`config.mk`:
```
export PLATFORM = ihp-sg13g2
export DESIGN_NAME = perf_sampler
export DESIGN_NICKNAME = d
export VERILOG_FILES = /design/src/rtl/npu_pkg.sv /design/src/rtl/sync_fifo.sv /design/src/rtl/perf_sampler.sv
export SDC_FILE = /design/constraint.sdc
export NUM_CORES = 1
export LEC_CHECK = 0
export ABC_AREA = 1
export BUFFER_PORTS_ARGS = -buffer_cell sg13g2_buf_2
export CAP_MARGIN = 0
export CORE_ASPECT_RATIO = 0.5
export CORE_MARGIN = 20
export CORE_UTILIZATION = 50
export CTS_BUF_LIST = sg13g2_buf_4
export DETAILED_ROUTE_END_ITERATION = 10
export PLACE_DENSITY = 0.76
export SETUP_SLACK_MARGIN = 0.2
export SYNTH_ARGS = -nofsm -noshare
export SYNTH_HDL_FRONTEND = slang
export SYNTH_SLANG_ARGS = --single-unit
export TNS_END_PERCENT = 100
```
`constraint.sdc`:
```
create_clock -name clk -period 3.05 [get_ports clk]
set_clock_uncertainty 0.05 [all_clocks]
set_input_delay 0.305 -clock clk [delete_from_list [all_inputs] [get_ports clk]]
set_output_delay 0.305 -clock clk [all_outputs]
set_load 0.05 [all_outputs]
```
`src/rtl/npu_pkg.sv`:
```
// Shared NPU definitions: perf counter register map, slot ids and
// sampler FSM encoding.
package npu_pkg;

    localparam logic [7:0] PC_CTRL      = 8'h00;
    localparam logic [7:0] PC_CYCLE_LO  = 8'h10;
    localparam logic [7:0] PC_PE_ACT_LO = 8'h20;
    localparam logic [7:0] PC_PE_STL_LO = 8'h28;
    localparam logic [7:0] PC_MEM_RD_LO = 8'h30;
    localparam logic [7:0] PC_MEM_WR_LO = 8'h38;
    localparam logic [7:0] PC_DMA_LO    = 8'h40;
    localparam logic [7:0] PC_C_HIT_LO  = 8'h48;
    localparam logic [7:0] PC_C_MISS_LO = 8'h50;
    localparam logic [7:0] PC_INSTR_LO  = 8'h58;
    localparam logic [7:0] PC_HI_OFS    = 8'h04;

    localparam logic [31:0] CTRL_EN     = 32'h1;
    localparam logic [31:0] CTRL_FREEZE = 32'h4;

    localparam logic [7:0] HDR_SYNC = 8'hA5;

    typedef enum logic [3:0] {
        SLOT_CYCLE,
        SLOT_PE_ACTIVE,
        SLOT_PE_STALL,
        SLOT_MEM_READ,
        SLOT_MEM_WRITE,
        SLOT_DMA,
        SLOT_CACHE_HIT,
        SLOT_CACHE_MISS,
        SLOT_INSTR
    } slot_e;

    typedef logic [2:0] state_t;

    localparam state_t ST_IDLE   = 3'd0;
    localparam state_t ST_FREEZE = 3'd1;
    localparam state_t ST_HDR    = 3'd2;
    localparam state_t ST_READ   = 3'd3;
    localparam state_t ST_THAW   = 3'd4;

    function automatic logic [7:0] slot_lo(input slot_e s);
        case (s)
            SLOT_CYCLE:      slot_lo = PC_CYCLE_LO;
            SLOT_PE_ACTIVE:  slot_lo = PC_PE_ACT_LO;
            SLOT_PE_STALL:   slot_lo = PC_PE_STL_LO;
            SLOT_MEM_READ:   slot_lo = PC_MEM_RD_LO;
            SLOT_MEM_WRITE:  slot_lo = PC_MEM_WR_LO;
            SLOT_DMA:        slot_lo = PC_DMA_LO;
            SLOT_CACHE_HIT:  slot_lo = PC_C_HIT_LO;
            SLOT_CACHE_MISS: slot_lo = PC_C_MISS_LO;
            SLOT_INSTR:      slot_lo = PC_INSTR_LO;
            default:         slot_lo = PC_CYCLE_LO;
        endcase
    endfunction

endpackage

```
`src/rtl/sync_fifo.sv`:
```
// Synchronous first-word-fall-through FIFO with occupancy output.
module sync_fifo #(
    parameter int WIDTH = 33,
    parameter int DEPTH = 32
) (
    input  logic                           clk,
    input  logic                           rst_n,
    input  logic                           push,
    input  logic [WIDTH-1:0]               wdata,
    input  logic                           pop,
    output logic [WIDTH-1:0]               rdata,
    output logic                           valid,
    output logic [$clog2(DEPTH+1)-1:0]     level
);

    localparam int AW = (DEPTH > 1) ? $clog2(DEPTH) : 1;
    localparam int LW = $clog2(DEPTH + 1);

    logic [WIDTH-1:0] mem [DEPTH];
    logic [AW-1:0]    wptr;
    logic [AW-1:0]    rptr;
    logic             do_push;
    logic             do_pop;

    function automatic logic [AW-1:0] inc(input logic [AW-1:0] p);
        inc = (p == AW'(DEPTH - 1)) ? '0 : p + 1'b1;
    endfunction

    assign valid   = (level != '0);
    assign do_pop  = pop && valid;
    assign do_push = push && (level != LW'(DEPTH));
    // Output is gated so stale storage never leaks out while empty.
    assign rdata   = valid ? mem[rptr] : '0;

    always_ff @(posedge clk) begin
        if (do_push) begin
            mem[wptr] <= wdata;
        end
    end

    always_ff @(posedge clk) begin
        if (!rst_n) begin
            wptr  <= '0;
            rptr  <= '0;
            level <= '0;
        end else begin
            if (do_push) wptr <= inc(wptr);
            if (do_pop)  rptr <= inc(rptr);
            unique case ({do_push, do_pop})
                2'b10:   level <= level + 1'b1;
                2'b01:   level <= level - 1'b1;
                default: level <= level;
            endcase
        end
    end

endmodule

```
`src/rtl/perf_sampler.sv`:
```
// Periodic perf counter snapshot engine: freezes the counter block,
// reads enabled 48-bit counters and streams framed words out.
module perf_sampler
    import npu_pkg::*;
#(
    parameter int ADDR_WIDTH   = 8,
    parameter int DATA_WIDTH   = 32,
    parameter int NUM_SLOTS    = 9,
    parameter int FIFO_DEPTH   = 32,
    parameter int PERIOD_WIDTH = 24
) (
    input  logic                              clk,
    input  logic                              rst_n,
    input  logic                              cfg_en,
    input  logic [PERIOD_WIDTH-1:0]           cfg_period,
    input  logic [NUM_SLOTS-1:0]              cfg_mask,
    input  logic                              sw_trigger,
    output logic                              pc_reg_wr,
    output logic [ADDR_WIDTH-1:0]             pc_reg_addr,
    output logic [DATA_WIDTH-1:0]             pc_reg_wdata,
    input  logic [DATA_WIDTH-1:0]             pc_reg_rdata,
    output logic                              smp_valid,
    input  logic                              smp_ready,
    output logic [DATA_WIDTH-1:0]             smp_data,
    output logic                              smp_last,
    output logic                              busy,
    output logic [15:0]                       drop_cnt,
    output logic [$clog2(FIFO_DEPTH+1)-1:0]   fifo_level
);

    localparam int LW = $clog2(FIFO_DEPTH + 1);
    localparam int SW = $clog2(NUM_SLOTS);

    state_t                  state;
    logic [PERIOD_WIDTH-1:0] timer;
    logic                    en_q;
    logic                    pending;
    logic                    hi;
    logic [7:0]              seq;
    logic [NUM_SLOTS-1:0]    mask_q;
    logic [NUM_SLOTS-1:0]    rem;
    logic [NUM_SLOTS-1:0]    rem_next;
    logic [SW-1:0]           slot;
    logic [ADDR_WIDTH-1:0]   lo_addr;
    logic                    tick;
    logic                    trig;
    logic                    fits;
    logic                    accept;
    logic                    set_pend;
    logic [1:0]              n_drop;
    logic [LW:0]             need;
    logic [LW:0]             room;
    logic [16:0]             dsum;
    logic                    push;
    logic [DATA_WIDTH:0]     push_data;
    logic [DATA_WIDTH:0]     fifo_q;

    assign tick = cfg_en && en_q && (cfg_period != '0)
                  && (timer == PERIOD_WIDTH'(1));
    assign trig = tick || sw_trigger;
    assign busy = (state != ST_IDLE);

    always_ff @(posedge clk) begin
        if (!rst_n) begin
            timer <= '0;
            en_q  <= 1'b0;
        end else begin
            en_q <= cfg_en;
            if (!cfg_en || cfg_period == '0) begin
                timer <= '0;
            end else if (!en_q || timer <= PERIOD_WIDTH'(1)) begin
                timer <= cfg_period;
            end else begin
                timer <= timer - 1'b1;
            end
        end
    end

    always_comb begin
        need = (LW+1)'(1);
        for (int i = 0; i < NUM_SLOTS; i++) begin
            need = need + (LW+1)'({cfg_mask[i], 1'b0});
        end
        room = (LW+1)'(FIFO_DEPTH) - {1'b0, fifo_level};
        fits = (need <= room);
    end

    // A fresh trigger landing on an already-pending one in IDLE is dropped.
    always_comb begin
        n_drop   = 2'd0;
        set_pend = 1'b0;
        if (state == ST_IDLE) begin
            if (pending && trig) n_drop = n_drop + 2'd1;
            if ((pending || trig) && !fits) n_drop = n_drop + 2'd1;
        end else if (trig) begin
            if (pending) n_drop = 2'd1;
            else set_pend = 1'b1;
        end
    end

    assign accept = (state == ST_IDLE) && (pending || trig) && fits;
    assign dsum   = {1'b0, drop_cnt} + 17'(n_drop);

    always_comb begin
        slot = '0;
        for (int i = NUM_SLOTS - 1; i >= 0; i--) begin
            if (rem[i]) slot = SW'(i);
        end
        rem_next       = rem;
        rem_next[slot] = 1'b0;
    end

    assign lo_addr = ADDR_WIDTH'(slot_lo(slot_e'(slot)));

    always_ff @(posedge clk) begin
        if (!rst_n) begin
            state    <= ST_IDLE;
            mask_q   <= '0;
            rem      <= '0;
            hi       <= 1'b0;
            pending  <= 1'b0;
            seq      <= '0;
            drop_cnt <= '0;
        end else begin
            seq <= seq + 8'(n_drop) + 8'(state == ST_THAW);
            drop_cnt <= dsum[16] ? 16'hFFFF : dsum[15:0];
            if (state == ST_IDLE) pending <= 1'b0;
            else if (set_pend) pending <= 1'b1;
            unique case (state)
                ST_IDLE: begin
                    if (accept) begin
                        state  <= ST_FREEZE;
                        mask_q <= cfg_mask;
                        rem    <= cfg_mask;
                        hi     <= 1'b0;
                    end
                end
                ST_FREEZE: state <= ST_HDR;
                ST_HDR:    state <= (mask_q == '0) ? ST_THAW : ST_READ;
                ST_READ: begin
                    hi <= !hi;
                    if (hi) begin
                        rem <= rem_next;
                        if (rem_next == '0) state <= ST_THAW;
                    end
                end
                ST_THAW:   state <= ST_IDLE;
                default:   state <= ST_IDLE;
            endcase
        end
    end

    always_comb begin
        pc_reg_wr    = 1'b0;
        pc_reg_addr  = '0;
        pc_reg_wdata = '0;
        push         = 1'b0;
        push_data    = '0;
        unique case (state)
            ST_FREEZE: begin
                pc_reg_wr    = 1'b1;
                pc_reg_addr  = ADDR_WIDTH'(PC_CTRL);
                pc_reg_wdata = DATA_WIDTH'(CTRL_EN | CTRL_FREEZE);
            end
            ST_HDR: begin
                push      = 1'b1;
                push_data = {mask_q == '0, HDR_SYNC, seq, 16'(mask_q)};
            end
            ST_READ: begin
                push        = 1'b1;
                pc_reg_addr = hi ? lo_addr + ADDR_WIDTH'(PC_HI_OFS) : lo_addr;
                push_data   = {hi && (rem_next == '0), pc_reg_rdata};
            end
            ST_THAW: begin
                pc_reg_wr    = 1'b1;
                pc_reg_addr  = ADDR_WIDTH'(PC_CTRL);
                pc_reg_wdata = DATA_WIDTH'(CTRL_EN);
            end
            default: ;
        endcase
    end

    sync_fifo #(
        .WIDTH (DATA_WIDTH + 1),
        .DEPTH (FIFO_DEPTH)
    ) u_fifo (
        .clk   (clk),
        .rst_n (rst_n),
        .push  (push),
        .wdata (push_data),
        .pop   (smp_valid && smp_ready),
        .rdata (fifo_q),
        .valid (smp_valid),
        .level (fifo_level)
    );

    assign smp_data = fifo_q[DATA_WIDTH-1:0];
    assign smp_last = fifo_q[DATA_WIDTH];

endmodule
```
==> run_results.csv, run 1 <==
group,metric,value,unit
synthesis,yosysSeqAreaShare,55.67,%
floorplan,rows,83,
cells_and_area,post_layout_nonfiller_instances,8439,
pwr,netSwitchingFraction,25.79,%
floorplan,die-width,676.0,um
global_route,grtUsageTotal,12.24,%
pwr,static-leakage-power,5649,nW
floorplan,die_y,358.0,um
cells_and_area,stdcell_area,121000,um^2
global_route,pin_count_of_the_biggest_net_entering_global_routing,17,
placed_design,placed_cells,7997,
sta,count_of_pins_over_their_slew_limit,0,
status,violations,"max-fanout violations",
sta,finalWorstPathRequiredPeriod,2.749,ns
cells_and_area,final_common_cell,"o21ai_1",
clocking,tritoncts,"built",
clocking,cts_buffer_depth,4,
clocking,cts_buffers,227,
global_route,grt_overflow_total,0,
placed_design,place.detailed.hpwl,180200,um
route,ant_nets,0,
sta,worst_pin_slew,0.8369,ns
global_route,grt_pass1_wl,352000,um
clocking,htreeDepth,5,
setup_path,timing.reg2reg.setup_slack,0.37,ns
pwr,netSwitchingPower,8.880,mW
floorplan,dieArea,242000,um^2
run,max_cap_violations,0,
clocking,clkTransAtPathRegs,0.05,ns
sta,grt_setup_unrepaired,"yes",
setup_path,crit_path_top_cell_by_count,"buf_1",
global_route,vias_in_the_first_global_route,48850,
floorplan,io_pins,168,
sta,timing.fmax,363.7,MHz
pwr,finalPower,34.43,mW
cells_and_area,final_nets,8397,
route,route.vias.total,49680,
pwr,irDropWorstVdd,0.01348,V
sta,finalHoldViolCount,0,
sta,setup_viol_count_final,0,
global_route,antenna_found_initial,2,
setup_path,critical_path.startpoint_type,"input port",
floorplan,nWellTaps,0,
route,route.final.wire_length,237600,um
cells_and_area,number_of_antenna_diodes,0,
sta,pins_over_their_fanout_limit,1,
clocking,cts_num_sinks,1149,
placed_design,placement.io_buffers,134,
route,drt_drc_violations_left,0,
clocking,clk_root_buffer_cell,"buf_4",
route,drt_pre_antenna_iters,5,
sta,period_share,90.14,%
synthesis,mappedNetlistArea,101100,um^2
setup_path,max_stage_delay_cell_worst_path,"dlygate4sd3_1",
clocking,clock_latency,0.68,ns
route,vias_per_cell,5.887,
floorplan,floorplan.core_area,199400,um^2
placed_design,postPlaceCellArea,113100,um^2
placed_design,gp_congestion,0.5139,
cells_and_area,layout_common_cells,"1294 x o21ai_1, 1160 x nand2_1, 1149 x tiehi",
setup_path,critical_path.endpoint_type,"register",
setup_path,worst_ep_arrival_time,3.23,ns
worst_hold_path,hold_path_class,"input port to register",
route,wl_per_cell,28.16,um
pwr,combinational_cell_fraction_of_total_power,21.3,%
sta,max-slew-margin-rel,66.62,%
setup_path,cp.required,3.53,ns
setup_path,crit_path_largest_cell_delay,0.35,ns
route,detailedRoute.firstIterationViolations,2839,
setup_path,worst-path-max-fanout,4,
synthesis,ys_seq_elements,1149,
pwr,p_seq_share,58.8,%
cells_and_area,syn_to_final_growth,19.69,%
synthesis,syn-mean-instance-area,15.66,um^2
sta,setup-tns-final,0,ns
synthesis,synthesis.instances,6456,
synthesis,unique_cell_type_count_in_the_yosys_netlist,35,
synthesis,ys_warnings,1,
pwr,p_per_area,284.5,nW/um^2
status,outcome,"complete, but fails checks",
setup_path,path_class,"input port to register",
pwr,power_frac_clock,19.9,%
pwr,internal_power,25.55,mW
floorplan,start_util,50.71,%
cells_and_area,drive_above_1_share,10.14,%
[Yosys cell counts, drive strengths merged]
cell	number	area share, %
nor3	36	0.35
nand4	10	0.11
xor2	7	0.10
tiehi	1	0.0072
nor2b	17	0.16
nand3b	3	0.038
buf	719	5.3
nor4	12	0.14
and3	2	0.025
or2	2	0.018
nand3	218	2.0
a221oi	29	0.42
a22oi	82	0.88
nand2b	100	0.91
a21o	195	2.4
inv	293	1.6
nand2	1170	8.4
nor2	263	1.9
and2	35	0.31
o21ai	1294	12
a21oi	780	7.1
tielo	1	0.0072
dfrbpq	1149	56
xnor2	38	0.55
[power by group through the flow]
stage          sequential (mW)  clock (mW)  combinational [mW]
3_3_place_gp              20.5           0                6.28
6_report                  20.2        6.86                7.34
3_5_place_dp              20.5           0                6.37
5_1_grt                   20.3        7.41                7.96
4_1_cts                   20.2        6.79                6.74
2_1_floorplan             20.3           0                4.27
[state kept, by name (all words and copies together) (netlist names), named ones only]
name and count:
state 3, u_fifo.rptr 5, drop_cnt 16, u_fifo.wptr 5, en_q 1, u_fifo.level 6, rem 9, seq 8
hi 1, mask_q 9, timer 24, pending 1, u_fifo.mem 1056
[area by class of cell]
class / instances / area [um^2]
clock buffers: 241 / 3498
clock inverters: 100 / 606.0
fillers: 10340 / 78360
inverters: 293 / 1657
multi-input cells: 4293 / 38070
flip-flops and latches: 1149 / 56300
tie cells: 1182 / 8578
repair buffers: 1181 / 12310
[kinds of logic (layout without fill, tap and decap cells)]
family / after synthesis / after routing / share of synthesized area (%)
compound gates: 2380 / 2380 / 22.41
simple gates: 1868 / 1868 / 14.34
flops: 1149 / 1149 / 55.67
buf+inv: 1012 / 1815 / 6.918
xor+xnor: 45 / 45 / 0.6460
other cells: 2 / 1182 / 0.01436
[worst max-delay path: cells and delay by family]
| family | cells | cell delay, ns |
|---|---|---|
| buffers and inverters | 11 | 1.08 |
| AO/OA/AOI/OAI | 2 | 0.26 |
| AND/OR/NAND/NOR | 19 | 1.60 |
[timing repair]
item	CTS	global route
endpoints found under the setup margin	55	110
hold endpoints to repair	111	6
pin swaps	17	87
setup buffers	7	39
gates cloned	0	0
resized for setup	178	339
hold buffers	50	5
[metal layers]
layer	track usage (%)	wire [um]	up-vias
Metal1	-	-	25190
Metal2	26.58	109700	22940
Metal3	22.52	118200	1537
Metal4	0.1364	9584	17
Metal5	0.006936	170	-
[worst paths after layout]
kind,depth (start not counted),to,startpoint
max reg2reg,25,seq[7]$_SDFF_PN0_,timer[7]$_SDFF_PP0_
max,32,seq[7]$_SDFF_PN0_,cfg_mask[2]
min,3,u_fifo.mem[6][2]$_DFFE_PP_,pc_reg_rdata[2]
min reg2reg,2,u_fifo.mem[6][10]$_DFFE_PP_,u_fifo.mem[6][10]$_DFFE_PP_
[metrics by stage]
step / util (%) / hold WS (ns) / setup slack, ns
CTS: 59.55 / 0.02573 / 0.1996
finish: 60.70 / 0.06812 / 0.3006
floorplan: - / 0.2069 / 0.1899
global route: 60.70 / 0.001913 / 0.1211
detailed placement: 56.73 / 0.2289 / -0.05693
global placement: 56.73 / 0.2260 / 0.03435
No activity file was read; power rests on OpenSTA's default activity.
==> inputs of run 2 (changes only) <==
--- a/config.mk
+++ b/config.mk
@@ -5,7 +5,6 @@
 export SDC_FILE = /design/constraint.sdc
 export NUM_CORES = 1
 export LEC_CHECK = 0
-export ABC_AREA = 1
 export BUFFER_PORTS_ARGS = -buffer_cell sg13g2_buf_2
 export CAP_MARGIN = 0
 export CORE_ASPECT_RATIO = 0.5
==> run_results.csv, run 2 <==
group,metric,value,unit
floorplan,start_util,50.61,%
placed_design,placement.io_buffers,134,
synthesis,synth.area.top_cells,"dfrbpq_1 57%, mux4_1 13%, o21ai_1 11%",
synthesis,ys_seq_elements,1149,
clocking,clkTransAtPathRegs,0.05,ns
cells_and_area,final_nets,6842,
floorplan,floorplan.core_area,194200,um^2
cells_and_area,syn_to_final_growth,17.29,%
global_route,pin_count_of_the_biggest_net_entering_global_routing,17,
sta,setup_viol_count_final,0,
setup_path,worst-path-max-fanout,8,
synthesis,ys_warnings,1,
cells_and_area,multi_input_comb_area,37040,um^2
setup_path,path_class,"register to register",
synthesis,syn-mean-instance-area,19.59,um^2
sta,count_of_pins_over_their_slew_limit,0,
synthesis,yosysSeqAreaShare,57.28,%
route,drt_pre_antenna_iters,5,
setup_path,crit_path_largest_cell_delay,0.56,ns
sta,grt_setup_unrepaired,"yes",
synthesis,ys_top_cells_by_count,"1199 x nand2_1, 1149 x dfrbpq_1, 1144 x o21ai_1",
cells_and_area,sequential_cell_area,56300,um^2
setup_path,worstPathBufferInverterCount,3,
clocking,cts_buffers,227,
synthesis,synthesis.instances,5016,
sta,finalWorstPathRequiredPeriod,2.745,ns
global_route,grtUsageTotal,11.15,%
worst_hold_path,hold_path_class,"input port to register",
synthesis,ys.flop_type,"dfrbpq_1",
setup_path,critical_path.startpoint_type,"register",
cells_and_area,layout_top_registers,"u_fifo.mem (1056), timer (24), drop_cnt (16)",
route,route.vias.total,41630,
run,max_cap_violations,0,
cells_and_area,number_of_antenna_diodes,0,
route,wl_per_cell,30.67,um
setup_path,max_stage_delay_cell_worst_path,"nand2_1",
clocking,htreeDepth,5,
clocking,tritoncts,"built",
sta,timing.fmax,364.3,MHz
synthesis,synth_top_cell_by_area,"dfrbpq_1",
global_route,grt_overflow_total,0,
route,detailedRoute.firstIterationViolations,2255,
sta,max-slew-margin-rel,72.03,%
setup_path,path_cells,"buf_1 > or4_1 > nor2_1 > a21oi_1 > nand2_1 > nor2_1 > and2_1 > nand2_1 > buf_4 > buf_1 > o21ai_1",
status,outcome,"complete, but fails checks",
cells_and_area,largest_reg_flops,1056,
setup_path,worst_ep_arrival_time,3.21,ns
cells_and_area,final_common_cell,"nand2_1",
floorplan,nWellTaps,0,
global_route,antenna_found_initial,0,
floorplan,rows,82,
floorplan,die-width,666.9,um
route,drt_drc_violations_left,0,
sta,worst_pin_slew,0.7012,ns
cells_and_area,stdcell_area,115200,um^2
pwr,static-leakage-power,5715,nW
cells_and_area,drive_above_1_share,8.980,%
floorplan,dieArea,235700,um^2
cells_and_area,largest-register,"u_fifo.mem",
clocking,clk_root_buffer_cell,"buf_4",
setup_path,critical_path.endpoint_type,"register",
clocking,clock_latency,0.67,ns
pwr,p_per_area,295.2,nW/um^2
route,ant_nets,0,
synthesis,leading_cell_type_by_number_of_instances_after_synthesis,"nand2_1",
setup_path,cp.required,3.52,ns
synthesis,mappedNetlistArea,98260,um^2
clocking,cts_buffer_depth,4,
global_route,vias_in_the_first_global_route,42200,
placed_design,place.detailed.hpwl,163600,um
status,violations,"max-fanout violations",
pwr,irDropWorstVdd,0.01770,V
synthesis,synth.top_cell.area_share,57.28,%
route,vias_per_cell,6.049,
cells_and_area,final.fill_count,9552,
global_route,grt_pass1_wl,314700,um
sta,pins_over_their_fanout_limit,1,
sta,setup-tns-final,0,ns
sta,period_share,89.99,%
cells_and_area,postLayoutCoreUtil,59.36,%
sta,finalHoldViolCount,0,
synthesis,unique_cell_type_count_in_the_yosys_netlist,38,
placed_design,postPlaceCellArea,109700,um^2
route,route.final.wire_length,211100,um
floorplan,die_y,353.5,um
placed_design,gp_congestion,0.5247,
cells_and_area,layout_common_cells,"1198 x nand2_1, 1149 x tiehi, 1144 x o21ai_1, 1144 x dfrbpq_1, 584 x buf_1",
clocking,cts_num_sinks,1149,
floorplan,io_pins,168,
setup_path,worst_path_dominant_cell_family,"simple AND/OR/NAND/NOR gates",
[run 2: cell count changes after synthesis, sizes merged, moves of 77 or more]
cell	delta
a21oi	-696
nand3	-185
inv	-248
mux4	+325
a22oi	-77
o21ai	-150
nor2	-155
a21o	-189
buf	-104
[run 2: per-layer routing]
| layer | GRT usage [%] | share of wire, % | routed length, um | vias up |
|---|---|---|---|---|
| Metal5 | 0.02557 | 0.16 | 348 | - |
| Metal4 | 0.1820 | 3.3 | 7043 | 17 |
| Metal3 | 19.20 | 47 | 99060 | 1094 |
| Metal2 | 25.77 | 50 | 104600 | 19580 |
| Metal1 | - | - | - | 20940 |
[run 2: report_power, final]
| group | switching (mW) | internal, mW |
|---|---|---|
| Clock | 3.73 | 3.03 |
| Combinational | 4.27 | 2.97 |
| Sequential | 0.389 | 19.6 |
[run 2: repair_timing]
action,in CTS,in global routing
setup buffers,3,4
gates resized for setup,18,69
setup endpoints to repair,33,48
hold buffers,51,5
pin swaps,0,2
endpoints found under the hold margin,103,12
[run 2: path summary, 6_finish.rpt]
| path | start | to | slack, ns | depth (start not counted) |
|---|---|---|---|---|
| setup / recovery | u_fifo.level[0]$_SDFFE_PN0P_ | u_fifo.mem[15][9]$_DFFE_PP_ | 0.31 | 11 |
| hold / removal | pc_reg_rdata[23] | u_fifo.mem[8][23]$_DFFE_PP_ | 0.1 | 5 |
| setup reg to reg | u_fifo.level[0]$_SDFFE_PN0P_ | u_fifo.mem[15][9]$_DFFE_PP_ | 0.31 | 11 |
| hold reg to reg | u_fifo.mem[5][32]$_DFFE_PP_ | u_fifo.mem[5][32]$_DFFE_PP_ | 0.24 | 2 |
[run 2: layout make-up]
| class | count | area share, % |
|---|---|---|
| Clock buffer | 241 | 3.035 |
| Clock inverter | 98 | 0.5085 |
| Inverter | 45 | 0.2125 |
| Multi-Input combinational cell | 3205 | 32.14 |
| Sequential cell | 1149 | 48.85 |
| Tie cell | 1182 | 7.444 |
| Timing Repair Buffer | 962 | 7.812 |
[run 2: kinds of logic after synthesis]
logic type / Yosys count / share of synthesized area [%]
buffers and inverters: 660 / 5.093
multiplexers: 348 / 13.03
AND/OR/NAND/NOR: 1564 / 12.30
flip-flops: 1149 / 57.28
AO/OA/AOI/OAI: 1254 / 11.70
XOR/XNOR: 39 / 0.5761
other: 2 / 0.01477
[run 2: worst register-to-register path, stage by stage, from the launching register on]
cell      delay [ns]
dfrbpq_1        0.20
buf_1           0.17
or4_1           0.20
nor2_1          0.08
a21oi_1         0.21
nand2_1         0.19
nor2_1          0.13
and2_1          0.21
nand2_1         0.56
buf_4           0.28
buf_1           0.20
o21ai_1         0.14
[run 2: stage by stage]
step / hold WS, ns / power [mW] / cells / worst slack [ns]
5_1_grt: 0.0001115 / 35.11 / 6882 / 0.1297
3_5_place_dp: 0.2253 / 27.20 / 6480 / 0.1584
3_3_place_gp: 0.2206 / 27.06 / 6480 / 0.3295
6_report: 0.09685 / 34.02 / 6882 / 0.3054
2_1_floorplan: 0.2122 / 25.04 / 6196 / 0.7308
4_1_cts: 0.008265 / 33.76 / 6873 / 0.2075
==> inputs of run 3 (changes only) <==
--- a/config.mk
+++ b/config.mk
@@ -9,10 +9,10 @@
 export CAP_MARGIN = 0
 export CORE_ASPECT_RATIO = 0.5
 export CORE_MARGIN = 20
-export CORE_UTILIZATION = 50
+export CORE_UTILIZATION = 40
 export CTS_BUF_LIST = sg13g2_buf_4
 export DETAILED_ROUTE_END_ITERATION = 10
-export PLACE_DENSITY = 0.76
+export PLACE_DENSITY = 0.68
 export SETUP_SLACK_MARGIN = 0.2
 export SYNTH_ARGS = -nofsm -noshare
 export SYNTH_HDL_FRONTEND = slang
==> run_results.csv, run 3 (synthesis results as in run 2) <==
group,metric,value,unit
cells_and_area,layout_top_registers,"u_fifo.mem (1056), timer (24), drop_cnt (16)",
placed_design,placed_cells,6431,
cells_and_area,final_common_cell,"nand2_1",
pwr,irDropWorstVdd,0.01190,V
global_route,vias_in_the_first_global_route,40880,
clocking,tritoncts,"built",
global_route,grt_pass1_wl,303400,um
floorplan,io_pins,168,
cells_and_area,drive_above_1_share,8.679,%
sta,setup-tns-final,0,ns
clocking,cts_num_sinks,1149,
cells_and_area,final_nets,6804,
clocking,cts_buffers,232,
setup_path,crit_path_top_cell_by_count,"buf_2",
setup_path,critical_path.startpoint_type,"register",
setup_path,worst_ep_arrival_time,2.30,ns
route,detailedRoute.firstIterationViolations,2010,
setup_path,cp.required,2.69,ns
floorplan,dieArea,289300,um^2
setup_path,critical_path.endpoint_type,"output pin",
cells_and_area,layout_common_cells,"1199 x nand2_1, 1149 x tiehi, 1145 x dfrbpq_1",
placed_design,place.detailed.hpwl,156400,um
cells_and_area,largest-register,"u_fifo.mem",
clocking,clock_latency,0.67,ns
worst_hold_path,hold_path_class,"input port to register",
pwr,p_per_area,295.3,nW/um^2
route,route.final.wire_length,204700,um
clocking,cts_buffer_depth,4,
floorplan,nWellTaps,0,
cells_and_area,final.fill_count,13830,
clocking,clkTransAtPathRegs,0.05,ns
setup_path,path_class,"register to output pin",
clocking,htreeDepth,5,
floorplan,die_y,390.5,um
clocking,clk_root_buffer_cell,"buf_4",
cells_and_area,number_of_antenna_diodes,0,
sta,count_of_pins_over_their_slew_limit,0,
sta,max-slew-margin-rel,68.48,%
setup_path,worst_path_dominant_cell_family,"buffers and inverters",
placed_design,placement.io_buffers,134,
setup_path,crit_path_largest_cell_delay,0.35,ns
global_route,grt_overflow_total,0,
floorplan,die-width,740.9,um
sta,timing.fmax,377.0,MHz
route,drt_pre_antenna_iters,5,
sta,pins_over_their_fanout_limit,1,
setup_path,path_cells,"buf_1 > buf_2 > mux4_1 > nor2b_1 > a21oi_1 > nor2_1 > buf_2",
sta,worst_hold_slack,0.09600,ns
cells_and_area,largest_reg_flops,1056,
global_route,antenna_found_initial,0,
sta,grt_setup_unrepaired,"yes",
setup_path,worstPathBufferInverterCount,3,
run,max_cap_violations,0,
status,violations,"max-fanout violations",
sta,worst_pin_slew,0.7903,ns
status,outcome,"complete, but fails checks",
global_route,grtUsageTotal,8.859,%
cells_and_area,postLayoutCoreUtil,47.10,%
floorplan,start_util,40.35,%
setup_path,worst-path-max-fanout,8,
sta,setup_viol_count_final,0,
route,vias_per_cell,5.818,
route,drt_drc_violations_left,0,
sta,period_share,86.98,%
sta,finalWorstPathRequiredPeriod,2.653,ns
placed_design,gp_congestion,0.5079,
route,route.vias.total,39890,
floorplan,rows,92,
cells_and_area,post_layout_nonfiller_instances,6856,
route,wl_per_cell,29.85,um
setup_path,max_stage_delay_cell_worst_path,"dfrbpq_2",
sta,finalHoldViolCount,0,
cells_and_area,syn_to_final_growth,16.73,%
pwr,static-leakage-power,8742,nW
route,ant_nets,0,
global_route,pin_count_of_the_biggest_net_entering_global_routing,17,
floorplan,floorplan.core_area,243500,um^2
run 3: cell count changes in the layout (fill, tap and decap cells not counted), moves of 5 or more:
cell,change
buf_2,+7
inv_2,-5
buf_1,-37
buf_8,-12
inv_1,+21
run 3: worst reg2reg max path: stages (launching register included):
cell	delay [ns]
dfrbpq_1	0.20
buf_1	0.16
or4_1	0.17
nor2_1	0.06
nand2_1	0.10
nand2_1	0.22
nor3_1	0.46
nand2_1	0.40
buf_1	0.32
buf_1	0.22
nand2_1	0.08
o21ai_1	0.04
run 3: area by class of cell:
class,instances,area (um^2),share of cell area (%)
clock buffers,241,3498,3.050
clock inverters,115,675.0,0.5885
inverters,45,244.9,0.2136
multi-input cells,3205,36990,32.25
flip-flops and latches,1149,56300,49.08
tie cells,1182,8578,7.479
repair buffers,919,8413,7.335
run 3: metal layers:
| layer | track usage, % | wire, um | share of wire [%] | vias to the layer above |
|---|---|---|---|---|
| Metal2 | 19.33 | 99680 | 49 | 18450 |
| Metal1 | - | - | - | 20880 |
| Metal5 | 0.01160 | 70 | 0.034 | - |
| Metal4 | 0.05911 | 3888 | 1.9 | 8 |
| Metal3 | 16.24 | 101000 | 49 | 556 |
run 3: per-stage QoR:
| step | power (mW) | worst slack (ns) | area (um^2) |
|---|---|---|---|
| after detailed placement | 27.07 | 0.1621 | 109100 |
| final | 33.87 | 0.3971 | 114700 |
| after CTS | 33.80 | 0.1843 | 114200 |
| after floorplan | 25.04 | 0.7308 | 106800 |
| after global placement | 27.02 | 0.2220 | 109100 |
| after global routing | 35.14 | 0.1353 | 114700 |
run 3: worst paths after layout:
check                                from                           end  slack, ns  cells past startpoint
max reg2reg  u_fifo.level[0]$_SDFFE_PN0P_   u_fifo.mem[8][15]$_DFFE_PP_       0.45                     11
min reg2reg  u_fifo.mem[20][12]$_DFFE_PP_  u_fifo.mem[20][12]$_DFFE_PP_       0.24                      2
max                              register                  smp_data[17]       0.40                      7
min                      pc_reg_rdata[16]   u_fifo.mem[7][16]$_DFFE_PP_        0.1                      4
run 3: power by group:
group	internal, mW	switching, mW
combinational	2.90	4.11
clock	3.04	3.81
sequential	19.6	0.368
total	25.6	8.29
run 3: repair_timing:
item / in CTS / in global routing
setup buffers: 0 / 10
pin swaps: 0 / 6
hold buffers: 50 / 9
gates resized for setup: 24 / 50
hold endpoints to repair: 105 / 19
setup endpoints to repair: 33 / 119
